**config.mk**
```make
export PLATFORM = asap7
export DESIGN_NAME = cb_rr
export DESIGN_NICKNAME = d
export VERILOG_FILES = /design/src/rtl/cb_pkg.sv /design/src/rtl/cb_rr_arb.sv /design/src/rtl/cb_rr.sv
export SDC_FILE = /design/constraint.sdc
export NUM_CORES = 1
export LEC_CHECK = 0
export BUFFER_PORTS_ARGS = -buffer_cell BUFx2_ASAP7_75t_R
export CAP_MARGIN = 20
export CORE_MARGIN = 1.2
export CORE_UTILIZATION = 56
export CORNER = TC
export CTS_CLUSTER_DIAMETER = 40
export DETAILED_ROUTE_END_ITERATION = 8
export GPL_TIMING_DRIVEN = 0
export PLACE_DENSITY = 0.82
export SLEW_MARGIN = 15
export SYNTH_ARGS = -nofsm -noshare
export SYNTH_HDL_FRONTEND = slang
export SYNTH_SLANG_ARGS = --single-unit
```
**constraint.sdc**
```tcl
# times in ps, capacitances in fF
create_clock -name clk -period 796 [get_ports clk]
set_clock_uncertainty 20 [all_clocks]
set_input_delay 79.6 -clock clk [delete_from_list [all_inputs] [get_ports clk]]
set_output_delay 79.6 -clock clk [all_outputs]
set_load 5 [all_outputs]
```
**src/rtl/cb_pkg.sv**
```systemverilog
// cb_pkg: flit encoding, field extraction helpers and default sizing for the cb_rr crossbar
package cb_pkg;
    localparam int CB_NPORT = 4;
    localparam int CB_DW = 8;
    localparam int MAX_PKTW = 130;
    localparam logic [1:0] FT_IDLE = 2'b00;
    localparam logic [1:0] FT_BODY = 2'b01;
    localparam logic [1:0] FT_HEAD = 2'b10;
    localparam logic [1:0] FT_TAIL = 2'b11;
    function automatic logic [1:0] flit_type(input logic [MAX_PKTW-1:0] f, input int pktw);
        return 2'(f >> (pktw - 2));
    endfunction
    // Destination sits in the payload LSBs; NPORT is a power of two so a mask suffices
    function automatic logic [3:0] flit_dest(input logic [MAX_PKTW-1:0] f, input int nport);
        return 4'(f & MAX_PKTW'(nport - 1));
    endfunction
endpackage

```
**src/rtl/cb_rr_arb.sv**
```systemverilog
// cb_rr_arb: per-output round-robin arbiter that locks a grant from head until tail release
module cb_rr_arb #(
    parameter int NPORT = 4,
    localparam int PW = $clog2(NPORT)
) (
    input  logic             clk,
    input  logic             rst,
    input  logic [NPORT-1:0] req,
    input  logic             rel,
    output logic [NPORT-1:0] gnt
);
    logic [PW-1:0] ptr, widx, idx;
    logic [NPORT-1:0] win;
    // Scan downward so the nearest requester after ptr is the last one written
    always_comb begin
        win = '0;
        widx = ptr;
        idx = ptr;
        for (int k = NPORT; k >= 1; k--) begin
            idx = ptr + PW'(k);
            if (req[idx]) begin
                win = NPORT'(1) << idx;
                widx = idx;
            end
        end
    end
    always_ff @(posedge clk or posedge rst) begin
        if (rst) begin
            gnt <= '0;
            ptr <= '1;
        end else if (|gnt) begin
            if (rel) gnt <= '0;
        end else if (|req) begin
            gnt <= win;
            ptr <= widx;
        end
    end
endmodule

```
**src/rtl/cb_rr.sv**
```systemverilog
// cb_rr: registered NPORT x NPORT wormhole crossbar with per-output round-robin head-to-tail locking
module cb_rr
    import cb_pkg::*;
#(
    parameter int NPORT = CB_NPORT,
    parameter int DW = CB_DW,
    localparam int PKTW = DW + 2
) (
    input  logic                   clk,
    input  logic                   rst,
    input  logic [NPORT*PKTW-1:0]  in_flit,
    output logic [NPORT-1:0]       in_ack,
    input  logic [NPORT-1:0]       out_ready,
    output logic [NPORT*PKTW-1:0]  out_flit,
    output logic [NPORT*NPORT-1:0] gnt,
    output logic                   err
);
    logic [NPORT-1:0][PKTW-1:0] fl, ofl;
    logic [NPORT-1:0][1:0] ft;
    logic [NPORT-1:0][3:0] dst;
    logic [NPORT-1:0][NPORT-1:0] g;
    logic [NPORT-1:0] busy, stray, bad_head;
    assign fl = in_flit;
    assign out_flit = ofl;
    assign gnt = g;
    always_comb begin
        busy = '0;
        ft = '0;
        dst = '0;
        for (int o = 0; o < NPORT; o++) busy |= g[o];
        for (int n = 0; n < NPORT; n++) begin
            ft[n] = flit_type(MAX_PKTW'(fl[n]), PKTW);
            dst[n] = flit_dest(MAX_PKTW'(fl[n]), NPORT);
        end
    end
    // Body/tail at an ungranted input is swallowed so the input cannot stall forever
    always_comb begin
        stray = '0;
        bad_head = '0;
        for (int n = 0; n < NPORT; n++) stray[n] = (ft[n] == FT_BODY || ft[n] == FT_TAIL) && !busy[n];
        in_ack = stray;
        for (int o = 0; o < NPORT; o++) in_ack |= g[o] & {NPORT{out_ready[o]}};
        for (int n = 0; n < NPORT; n++) bad_head[n] = ft[n] == FT_HEAD && busy[n] && in_ack[n];
    end
    always_ff @(posedge clk or posedge rst) begin
        if (rst) err <= 1'b0;
        else if (|{stray, bad_head}) err <= 1'b1;
    end
    for (genvar o = 0; o < NPORT; o++) begin : g_out
        logic [NPORT-1:0] req, gq;
        logic [PKTW-1:0] mux, q;
        logic rel;
        always_comb begin
            req = '0;
            mux = '0;
            for (int n = 0; n < NPORT; n++) begin
                req[n] = ft[n] == FT_HEAD && dst[n] == 4'(o) && !busy[n];
                mux |= gq[n] ? fl[n] : '0;
            end
        end
        assign rel = out_ready[o] && flit_type(MAX_PKTW'(mux), PKTW) == FT_TAIL;
        cb_rr_arb #(.NPORT(NPORT)) u_arb (
            .clk(clk),
            .rst(rst),
            .req(req),
            .rel(rel),
            .gnt(gq)
        );
        // An ungranted output loads zero (idle) whenever downstream is ready
        always_ff @(posedge clk or posedge rst) begin
            if (rst) q <= '0;
            else if (out_ready[o]) q <= mux;
        end
        assign ofl[o] = q;
        assign g[o] = gq;
    end
endmodule

```
**asap7_excerpts/config.mk**
```make
# Some lines of asap7/config.mk
# The design's config.mk overrides what is set with ?=.
export DONT_USE_CELLS          = *x1p*_ASAP7* *xp*_ASAP7*
export DONT_USE_CELLS          += SDF* ICG*
export IO_PLACER_H             ?= M4
export IO_PLACER_V             ?= M5
export PLACE_DENSITY ?= 0.60
export MIN_ROUTING_LAYER       ?= M2
export MIN_CLK_ROUTING_LAYER   ?= M4
export MAX_ROUTING_LAYER       ?= M7
```
**asap7_excerpts/tech.lef**
```lef
# Some lines of asap7/lef/asap7_tech_1x_201209.lef
LAYER M1
  TYPE ROUTING ;
  DIRECTION VERTICAL ;
  PITCH 0.036 ;
  WIDTH 0.018 ;
END M1
LAYER M2
  TYPE ROUTING ;
  DIRECTION HORIZONTAL ;
  WIDTH 0.018 ;
  PITCH 0.045 0.036 ;
END M2
LAYER M3
  TYPE ROUTING ;
  DIRECTION VERTICAL ;
  PITCH 0.036 ;
  WIDTH 0.018 ;
END M3
LAYER M4
  TYPE ROUTING ;
  DIRECTION HORIZONTAL ;
  PITCH 0.048 ;
  WIDTH 0.024 ;
END M4
LAYER M5
  TYPE ROUTING ;
  DIRECTION VERTICAL ;
  PITCH 0.048 ;
  WIDTH 0.024 ;
END M5
LAYER M6
  TYPE ROUTING ;
  DIRECTION HORIZONTAL ;
  PITCH 0.064 ;
  WIDTH 0.032 ;
END M6
LAYER M7
  TYPE ROUTING ;
  DIRECTION VERTICAL ;
  PITCH 0.064 ;
  WIDTH 0.032 ;
  TYPE ROUTING ;
  DIRECTION VERTICAL ;
END M7
# Some lines of asap7/lef/asap7sc7p5t_28_R_1x_220121a.lef
SITE asap7sc7p5t
  CLASS CORE ;
  SIZE 0.054 BY 0.270 ;
END asap7sc7p5t
```
**asap7_excerpts/setRC.tcl**
```tcl
# Some lines of asap7/setRC.tcl
# Resistance in kohm and capacitance in fF, per um of wire. Final timing uses extracted values instead.
set_layer_rc -layer M2 -resistance 4.62311E-02 -capacitance 1.84542E-01
set_layer_rc -layer M3 -resistance 3.63251E-02 -capacitance 1.53955E-01
set_layer_rc -layer M4 -resistance 2.03083E-02 -capacitance 1.89434E-01
set_layer_rc -layer M5 -resistance 1.93005E-02 -capacitance 1.71593E-01
set_layer_rc -layer M6 -resistance 1.18619E-02 -capacitance 1.76146E-01
set_layer_rc -layer M7 -resistance 1.25311E-02 -capacitance 1.47030E-01
set_wire_rc -signal -resistance 3.23151E-02 -capacitance 1.73323E-01
set_wire_rc -clock -resistance 5.13971E-02 -capacitance 1.44549E-01
```
**asap7_excerpts/cells.lib**
```liberty
/* Parts of the Liberty data used for synthesis and timing (excerpt, values as in the source). It
   holds, for a selection of cell families, the type with the most total area after synthesis. It
   also covers part of the worst setup path after synthesis. Some of that path's arcs have their
   delay table, in full. Of an arc's conditions, only those that set its delay on the path are kept.
   The other tables are samples, cut to their first index points. All files have the units and
   conditions of the first. Other cells, attributes and tables are omitted. */
/* asap7/lib/NLDM/asap7sc7p5t_AO_RVT_TT_nldm_211120.lib.gz */
library (asap7sc7p5t_AO_RVT_TT_nldm_211120) {
  delay_model : table_lookup;
  capacitive_load_unit (1,ff);
  leakage_power_unit : "1pW";
  time_unit : "1ps";
  voltage_unit : "1V";
  input_threshold_pct_fall : 50;
  input_threshold_pct_rise : 50;
  nom_temperature : 25;
  nom_voltage : 0.7;
  output_threshold_pct_fall : 50;
  output_threshold_pct_rise : 50;
  slew_lower_threshold_pct_fall : 10;
  slew_lower_threshold_pct_rise : 10;
  slew_upper_threshold_pct_fall : 90;
  slew_upper_threshold_pct_rise : 90;
  operating_conditions (PVT_0P7V_25C) {
    process : 1;
    temperature : 25;
    voltage : 0.7;
  }
  cell (AO22x1_ASAP7_75t_R) {
    area : 0.13122;
    leakage_power () {
      value : 109.675;
    }
    pin (Y) {
      direction : output;
      function : "(A1 * A2) + (B1 * B2)";
      max_capacitance : 46.08;
    }
    pin (A1) {
      direction : input;
      capacitance : 0.373286;
      rise_capacitance : 0.373286;
      fall_capacitance : 0.372736;
    }
    pin (A2) {
      direction : input;
      capacitance : 0.408576;
      rise_capacitance : 0.404259;
      fall_capacitance : 0.408576;
    }
    pin (B1) {
      direction : input;
      capacitance : 0.396932;
      rise_capacitance : 0.396932;
      fall_capacitance : 0.391589;
    }
    pin (B2) {
      direction : input;
      capacitance : 0.423442;
      rise_capacitance : 0.423442;
      fall_capacitance : 0.423239;
    }
  }
}
/* asap7/lib/NLDM/asap7sc7p5t_INVBUF_RVT_TT_nldm_220122.lib.gz */
library (asap7sc7p5t_INVBUF_RVT_TT_nldm_211120) {
  lu_table_template (delay_template_7x7_x1) {
    variable_1 : input_net_transition;
    variable_2 : total_output_net_capacitance;
  }
  cell (BUFx2_ASAP7_75t_R) {
    area : 0.0729;
    pin (Y) {
      direction : output;
      function : "A";
      max_capacitance : 92.16;
      timing () {
        related_pin : "A";
        timing_sense : positive_unate;
        timing_type : combinational;
        cell_rise (delay_template_7x7_x1) {
          index_1 ("5, 10, 20, 40, 80, 160, 320");
          index_2 ("1.44, 2.88, 5.76, 11.52, 23.04, 46.08, 92.16");
          values ( \
            "17.1391, 20.4947, 26.5415, 38.1179, 60.9729, 106.576, 197.685", \
            "18.9382, 22.2233, 28.3809, 39.8884, 62.7182, 108.327, 199.436", \
            "22.2077, 25.515, 31.5351, 43.0399, 65.9169, 111.526, 202.637", \
            "27.6291, 31.04, 37.1229, 48.6769, 71.4952, 117.088, 208.215", \
            "34.9755, 38.488, 44.615, 56.2311, 79.1033, 124.755, 215.846", \
            "44.65, 48.4698, 54.6971, 66.3408, 89.2373, 135.164, 226.117", \
            "56.8816, 61.3067, 67.9985, 79.7046, 102.412, 148.057, 239.265" \
          );
        }
      }
    }
    pin (A) {
      direction : input;
      capacitance : 0.534279;
      rise_capacitance : 0.534279;
      fall_capacitance : 0.53423;
    }
  }
}
/* asap7/lib/NLDM/asap7sc7p5t_OA_RVT_TT_nldm_211120.lib.gz */
library (asap7sc7p5t_OA_RVT_TT_nldm_211120) {
  cell (OA21x2_ASAP7_75t_R) {
    area : 0.10206;
    leakage_power () {
      value : 177.822;
    }
    pin (Y) {
      direction : output;
      function : "(A1 * B) + (A2 * B)";
      max_capacitance : 92.16;
    }
    pin (A1) {
      direction : input;
      capacitance : 0.554684;
      rise_capacitance : 0.547145;
      fall_capacitance : 0.554684;
    }
    pin (A2) {
      direction : input;
      capacitance : 0.584891;
      rise_capacitance : 0.583924;
      fall_capacitance : 0.584891;
    }
    pin (B) {
      direction : input;
      capacitance : 0.572654;
      rise_capacitance : 0.572654;
      fall_capacitance : 0.565111;
    }
  }
}
/* asap7/lib/NLDM/asap7sc7p5t_SEQ_RVT_TT_nldm_220123.lib */
library (asap7sc7p5t_SEQ_RVT_TT_nldm_220123) {
  power_lut_template (passive_power_template_7x1) {
    variable_1 : input_transition_time;
  }
  cell (DFFASRHQNx1_ASAP7_75t_R) {
    area : 0.37908;
    leakage_power () {
      value : 288.555;
    }
    pin (QN) {
      direction : output;
      function : "IQN";
      max_capacitance : 46.08;
    }
    pin (CLK) {
      direction : input;
      capacitance : 0.462899;
      rise_capacitance : 0.462899;
      fall_capacitance : 0.461096;
      internal_power () {
        when : "(!D * !RESETN * !SETN * !QN)";
        rise_power (passive_power_template_7x1) {
          index_1 ("5, 10, 20");
          values ( \
            "0.267014, 0.264108, 0.259228" \
          );
        }
      }
    }
    pin (D) {
      direction : input;
      capacitance : 0.561679;
      rise_capacitance : 0.561679;
      fall_capacitance : 0.558755;
    }
    pin (RESETN) {
      direction : input;
      capacitance : 0.73979;
      rise_capacitance : 0.73979;
      fall_capacitance : 0.737324;
    }
    pin (SETN) {
      direction : input;
      capacitance : 1.07945;
      rise_capacitance : 1.07724;
      fall_capacitance : 1.07945;
    }
    ff (IQN,IQNN) {
      clear : "!SETN";
      clocked_on : "CLK";
      next_state : "!D";
      preset : "!RESETN";
    }
  }
}
/* asap7/lib/NLDM/asap7sc7p5t_SIMPLE_RVT_TT_nldm_211120.lib.gz */
library (asap7sc7p5t_SIMPLE_RVT_TT_nldm_211120) {
  lu_table_template (delay_template_7x7_x1) {
    variable_1 : input_net_transition;
    variable_2 : total_output_net_capacitance;
  }
  cell (OR2x2_ASAP7_75t_R) {
    area : 0.08748;
    pin (Y) {
      direction : output;
      function : "(A) + (B)";
      max_capacitance : 92.16;
      timing () {
        related_pin : "B";
        timing_sense : positive_unate;
        timing_type : combinational;
        cell_rise (delay_template_7x7_x1) {
          index_1 ("5, 10, 20, 40, 80, 160, 320");
          index_2 ("1.44, 2.88, 5.76, 11.52, 23.04, 46.08, 92.16");
          values ( \
            "17.883, 21.28, 27.3658, 38.9761, 61.8587, 107.498, 198.67", \
            "19.582, 23.0386, 29.118, 40.7352, 63.635, 109.222, 200.397", \
            "22.9323, 26.2979, 32.3602, 43.7692, 66.8108, 112.457, 203.633", \
            "28.5069, 31.9444, 38.0688, 49.646, 72.5021, 118.16, 209.345", \
            "36.1369, 39.7059, 45.89, 57.5065, 80.3852, 126.075, 217.271", \
            "46.4171, 50.254, 56.6471, 68.2843, 91.2092, 137.075, 228.201", \
            "60.1183, 64.5641, 71.2658, 83.1138, 105.81, 151.416, 242.608" \
          );
        }
      }
    }
    pin (A) {
      direction : input;
      capacitance : 0.506717;
      rise_capacitance : 0.495458;
      fall_capacitance : 0.506717;
    }
    pin (B) {
      direction : input;
      capacitance : 0.520764;
      rise_capacitance : 0.520764;
      fall_capacitance : 0.519559;
    }
  }
  cell (XNOR2x1_ASAP7_75t_R) {
    area : 0.17496;
    pin (Y) {
      direction : output;
      function : "(A * B) + (!A * !B)";
      max_capacitance : 46.08;
      timing () {
        related_pin : "B";
        timing_sense : positive_unate;
        timing_type : combinational;
        when : "A";
        cell_rise (delay_template_7x7_x1) {
          index_1 ("5, 10, 20, 40, 80, 160, 320");
          index_2 ("0.72, 1.44, 2.88, 5.76, 11.52, 23.04, 46.08");
          values ( \
            "19.3658, 21.4455, 24.9626, 31.2122, 42.8839, 65.7244, 111.225", \
            "20.511, 22.589, 26.14, 32.3842, 44.0577, 66.9062, 112.406", \
            "22.8288, 24.8575, 28.4191, 34.6626, 46.3444, 69.1634, 114.738", \
            "26.5616, 28.6793, 32.3506, 38.7145, 50.4464, 73.3085, 118.831", \
            "32.2689, 34.4642, 38.1911, 44.6538, 56.5189, 79.5159, 125.016", \
            "40.1021, 42.4455, 46.3233, 52.9193, 64.8515, 87.8972, 133.835", \
            "50.396, 53.0835, 57.3346, 64.2145, 76.3749, 99.424, 145.03" \
          );
        }
      }
    }
    pin (A) {
      direction : input;
      capacitance : 1.51956;
      rise_capacitance : 1.48636;
      fall_capacitance : 1.51956;
    }
    pin (B) {
      direction : input;
      capacitance : 1.51635;
      rise_capacitance : 1.50544;
      fall_capacitance : 1.51635;
    }
  }
}
```
# ---- The excerpt's cells in the synthesized netlist
# cell_type count total_area_um2
set synth_cells_by_type {}
lappend synth_cells_by_type {DFFASRHQNx1 65 24.640}
lappend synth_cells_by_type {AO22x1 81 10.629}
lappend synth_cells_by_type {OA21x2 54 5.511}
lappend synth_cells_by_type {BUFx2 42 3.062}
lappend synth_cells_by_type {OR2x2 5 0.437}
lappend synth_cells_by_type {XNOR2x1 1 0.175}
lappend synth_cells_by_type {{types not in the excerpt (29)} 352 32.499}
lappend synth_cells_by_type {{all cells} 600 76.953}

# ---- Slew, load and delay along the worst setup path after synthesis
# OpenSTA, ideal clock, no wires.
dict set report synth_launch {
  kind {input port to flip-flop}
  input_arrival_ps 79.6
}
# cell_type pins edge_in_out input_transition_ps load_fF arc_delay_ps out_arrival_ps
set synth_path_arcs {}
lappend synth_path_arcs {BUFx3 A->Y fall->fall 0.0 5.93 21.1 100.7}
lappend synth_path_arcs {INVx1 A->Y fall->rise 17.9 2.90 20.4 121.2}
lappend synth_path_arcs {AND5x1 B->Y rise->rise 29.0 2.62 49.7 170.9}
lappend synth_path_arcs {OR2x2 B->Y rise->rise 32.8 0.53 24.3 195.2}
lappend synth_path_arcs {BUFx2 A->Y rise->rise 7.9 5.36 26.8 222.0}
lappend synth_path_arcs {OA21x2 A1->Y rise->rise 27.2 2.50 30.5 252.5}
lappend synth_path_arcs {OA211x2 B->Y rise->rise 17.1 1.51 30.1 282.6}
lappend synth_path_arcs {XNOR2x1 B->Y rise->rise 14.6 0.56 21.1 303.7}
dict set report synth_capture {
  t_arrival_ps 303.7
  required_time_ps 749.4
  setup_slack_ps 445.7
}

==> results.yml <==
place:
  place_area_um2: 89.8
  dp_hpwl_um: 1650
  dp_slack_ps: 414
  gp_congestion: 0.636
  port_buffers: 96
global_routing:
  grt_usage_pct: 13.0
  grt_first_pass_wirelength_um: 3290
  grt_max_degree: 28
  grt_pass1_vias: 6406
  overflow: 0
routing:
  postRouteAntennaNets: 0
  via_per_inst: 8.34
  wirelength_um: 2150
  drt_iter0_markers: 207
  wl_per_cell_um: 2.50
  drt_first_pass_iters: 5
  num_vias: 7182
  remaining_drc_errors: 0
clock_network:
  post_cts_resized: 0
  cts_setup_buffers: 0
  cts_sinks: 65
  tritoncts: "built"
  cts-root-buf: "BUFx4"
  ctsHtreeMaxLevel: 3
  clock_latency_ps: 65
  cts-hold-fix-buffers: 0
  clk_pin_slew_ps: 22
  ctsLongestPathBuffers: 2
  numCtsBuffers: 9
min_path:
  hold_class: "primary input to async pin"
worst_setup_path:
  critPathLaunchType: "flip-flop"
  cp-end-kind: "output pin"
  crit_required_ps: 696
  cp_max_fo: 4
  worstSetupPathType: "flip-flop to output pin"
  crit_arrival_ps: 296
  reg2reg_depth: 7
  rrSetupSlack_ps: 417
  r2r_start: "g_out[0].u_arb.gnt[2]"
  r2r_end: "g_out[0].u_arb.ptr[0]"
yosys:
  yosysTopAreaCell: "DFFASRHQNx1"
  async_flop_share_pct: 100
  ys_top_cells_by_count: "INVx1 (93), AO22x1 (81), DFFASRHQNx1 (65)"
  synth_flop_cell: "DFFASRHQNx1"
  yosysMostFrequentCell: "INVx1"
  synth.cell_area_um2: 77.0
  yosys_warnings: 1
  syn_area_per_cell_um2: 0.128
  synth_top_area_share_pct: 32.0
  synth_cells: 600
  synthDistinctLibCells: 35
  ys_seq_elements: 65
  ys_seq_area_share_pct: 32.0
  synth_area_leaders: "DFFASRHQNx1 (32%), AO22x1 (14%), OA21x2 (7.2%), INVx1 (5.3%), OR3x1 (4.7%)"
power_and_ir_drop:
  p_leak_nw: 66.6
  power_frac_comb_pct: 64.8
  clkPwrFrac_pct: 11.5
  seqPwrFrac_pct: 23.7
  p_per_area_mw_per_mm2: 7130
  switching_share_pct: 47.3
  p_switching_w: 0.000309
  power.internal_w: 0.000344
  ir_worst_vdd_uv: 2740
  total_power_w: 0.000653
timing:
  tightest_slew_ps: 113
  hold_viol: 0
  setup_tns_ps: 0
  fmax_ghz: 2.53
  post-route-period-util_pct: 49.7
  setup_viol: 0
  post-route-min-period_ps: 395
  rsz0062_at_grt: "no"
  maxSlewHeadroom_pct: 64.6
  finalMaxSlewViolations: 0
  fin_ws_ps: 401
die:
  initial_utilization_pct: 58.2
  die_w_um: 14.1
  row_count: 42
  dieArea_um2: 199
  core_um2: 132
  die_y_um: 14.1
  io_pins: 107
final_layout:
  drive_gt1_share_pct: 33.1
  antennaDiodeCount: 0
  nets: 819
  area_growth_pct: 19.0
  post-route-util_pct: 69.2
  final_area_um2: 91.5
run_status:
  status: "completed"
flow_run:
  max_cap_violations: 0
-- sequential cells by signal, summed over array words and instances (netlist names) --
register,flops
g_out.u_arb.gnt,16
err,1
g_out.u_arb.ptr,8
g_out.q,40
-- placed cells by master, fill, tap and decap left out, types with 13 or more instances in the layout --
master       count
OR4x1           19
NAND2x1         29
BUFx2          138
OR3x1           41
OA211x2         13
AO22x1          81
OA21x2          54
INVx1           92
TIEHIx1         65
AND4x1          14
DFFASRHQNx1     65
AO21x1          35
-- per-layer routing --
| layer | GRT usage (%) | wire length [µm] | vias to the layer above |
|---|---|---|---|
| M1 | - | - | 2518 |
| M2 | 29.5 | 684 | 3815 |
| M3 | 26.7 | 1070 | 765 |
| M4 | 3.99 | 331 | 80 |
| M5 | 3.22 | 63 | 4 |
| M6 | 0 | 3 | 0 |
| M7 | 0 | 0 | - |
-- cell families after synthesis --
| group | after synthesis | share of synthesized area, % |
|---|---|---|
| AOI/OAI and AO/OA | 227 | 34.8 |
| and+or+nand+nor | 166 | 22.8 |
| buffers and inverters | 138 | 9.61 |
| DFF | 65 | 32.0 |
| other | 1 | 0.0568 |
| xor gates and xnor gates | 3 | 0.644 |
-- how the worst max path moves through the flow --
stage,to,from,slack [ps]
floorplan,g_out[0].u_arb.ptr[0],rst,435
global placement,g_out[1].u_arb.ptr[0],rst,353
detailed placement,g_out[0].u_arb.ptr[0],in_flit[30],414
CTS,in_ack[2],g_out[0].u_arb.gnt[2],403
global route,in_ack[2],g_out[0].u_arb.gnt[2],393
finish,in_ack[2],g_out[0].u_arb.gnt[2],401
-- final cells by class --
type | count | area (µm²)
Fill cell | 738 | 40.7
Inverter | 93 | 4.08
Timing Repair Buffer | 98 | 7.55
Clock inverter | 3 | 0.248
Clock buffer | 12 | 1.53
Buffer | 45 | 3.32
Sequential cell | 65 | 24.6
Tie cell | 65 | 2.84
Multi-Input combinational cell | 396 | 44.9
Tap cell | 84 | 2.45
-- per-stage QoR --
step                hold WS, ps  instances
finish                     17.0        861
global route               13.9        861
CTS                        15.3        861
detailed placement         49.2        846
global placement           49.5        844
floorplan                  46.8        664
-- power by group through the flow --
| stage | Clock (W) | Sequential, W | Combinational, W |
|---|---|---|---|
| finish | 0.0000754 | 0.000155 | 0.000423 |
| global route | 0.0000791 | 0.000156 | 0.000438 |
| CTS | 0.0000754 | 0.000154 | 0.000419 |
| detailed placement | 0 | 0.000157 | 0.000417 |
| global placement | 0 | 0.000157 | 0.000412 |
| floorplan | 0 | 0.000153 | 0.000335 |
-- critical path, cell delays in order, from the launching register on --
cell,delay (ps)
DFFASRHQNx1,79
INVx1,28
AO22x1,34
AO221x1,37
AO21x1,24
BUFx2,27
No activity file was read; power rests on OpenSTA's default activity.
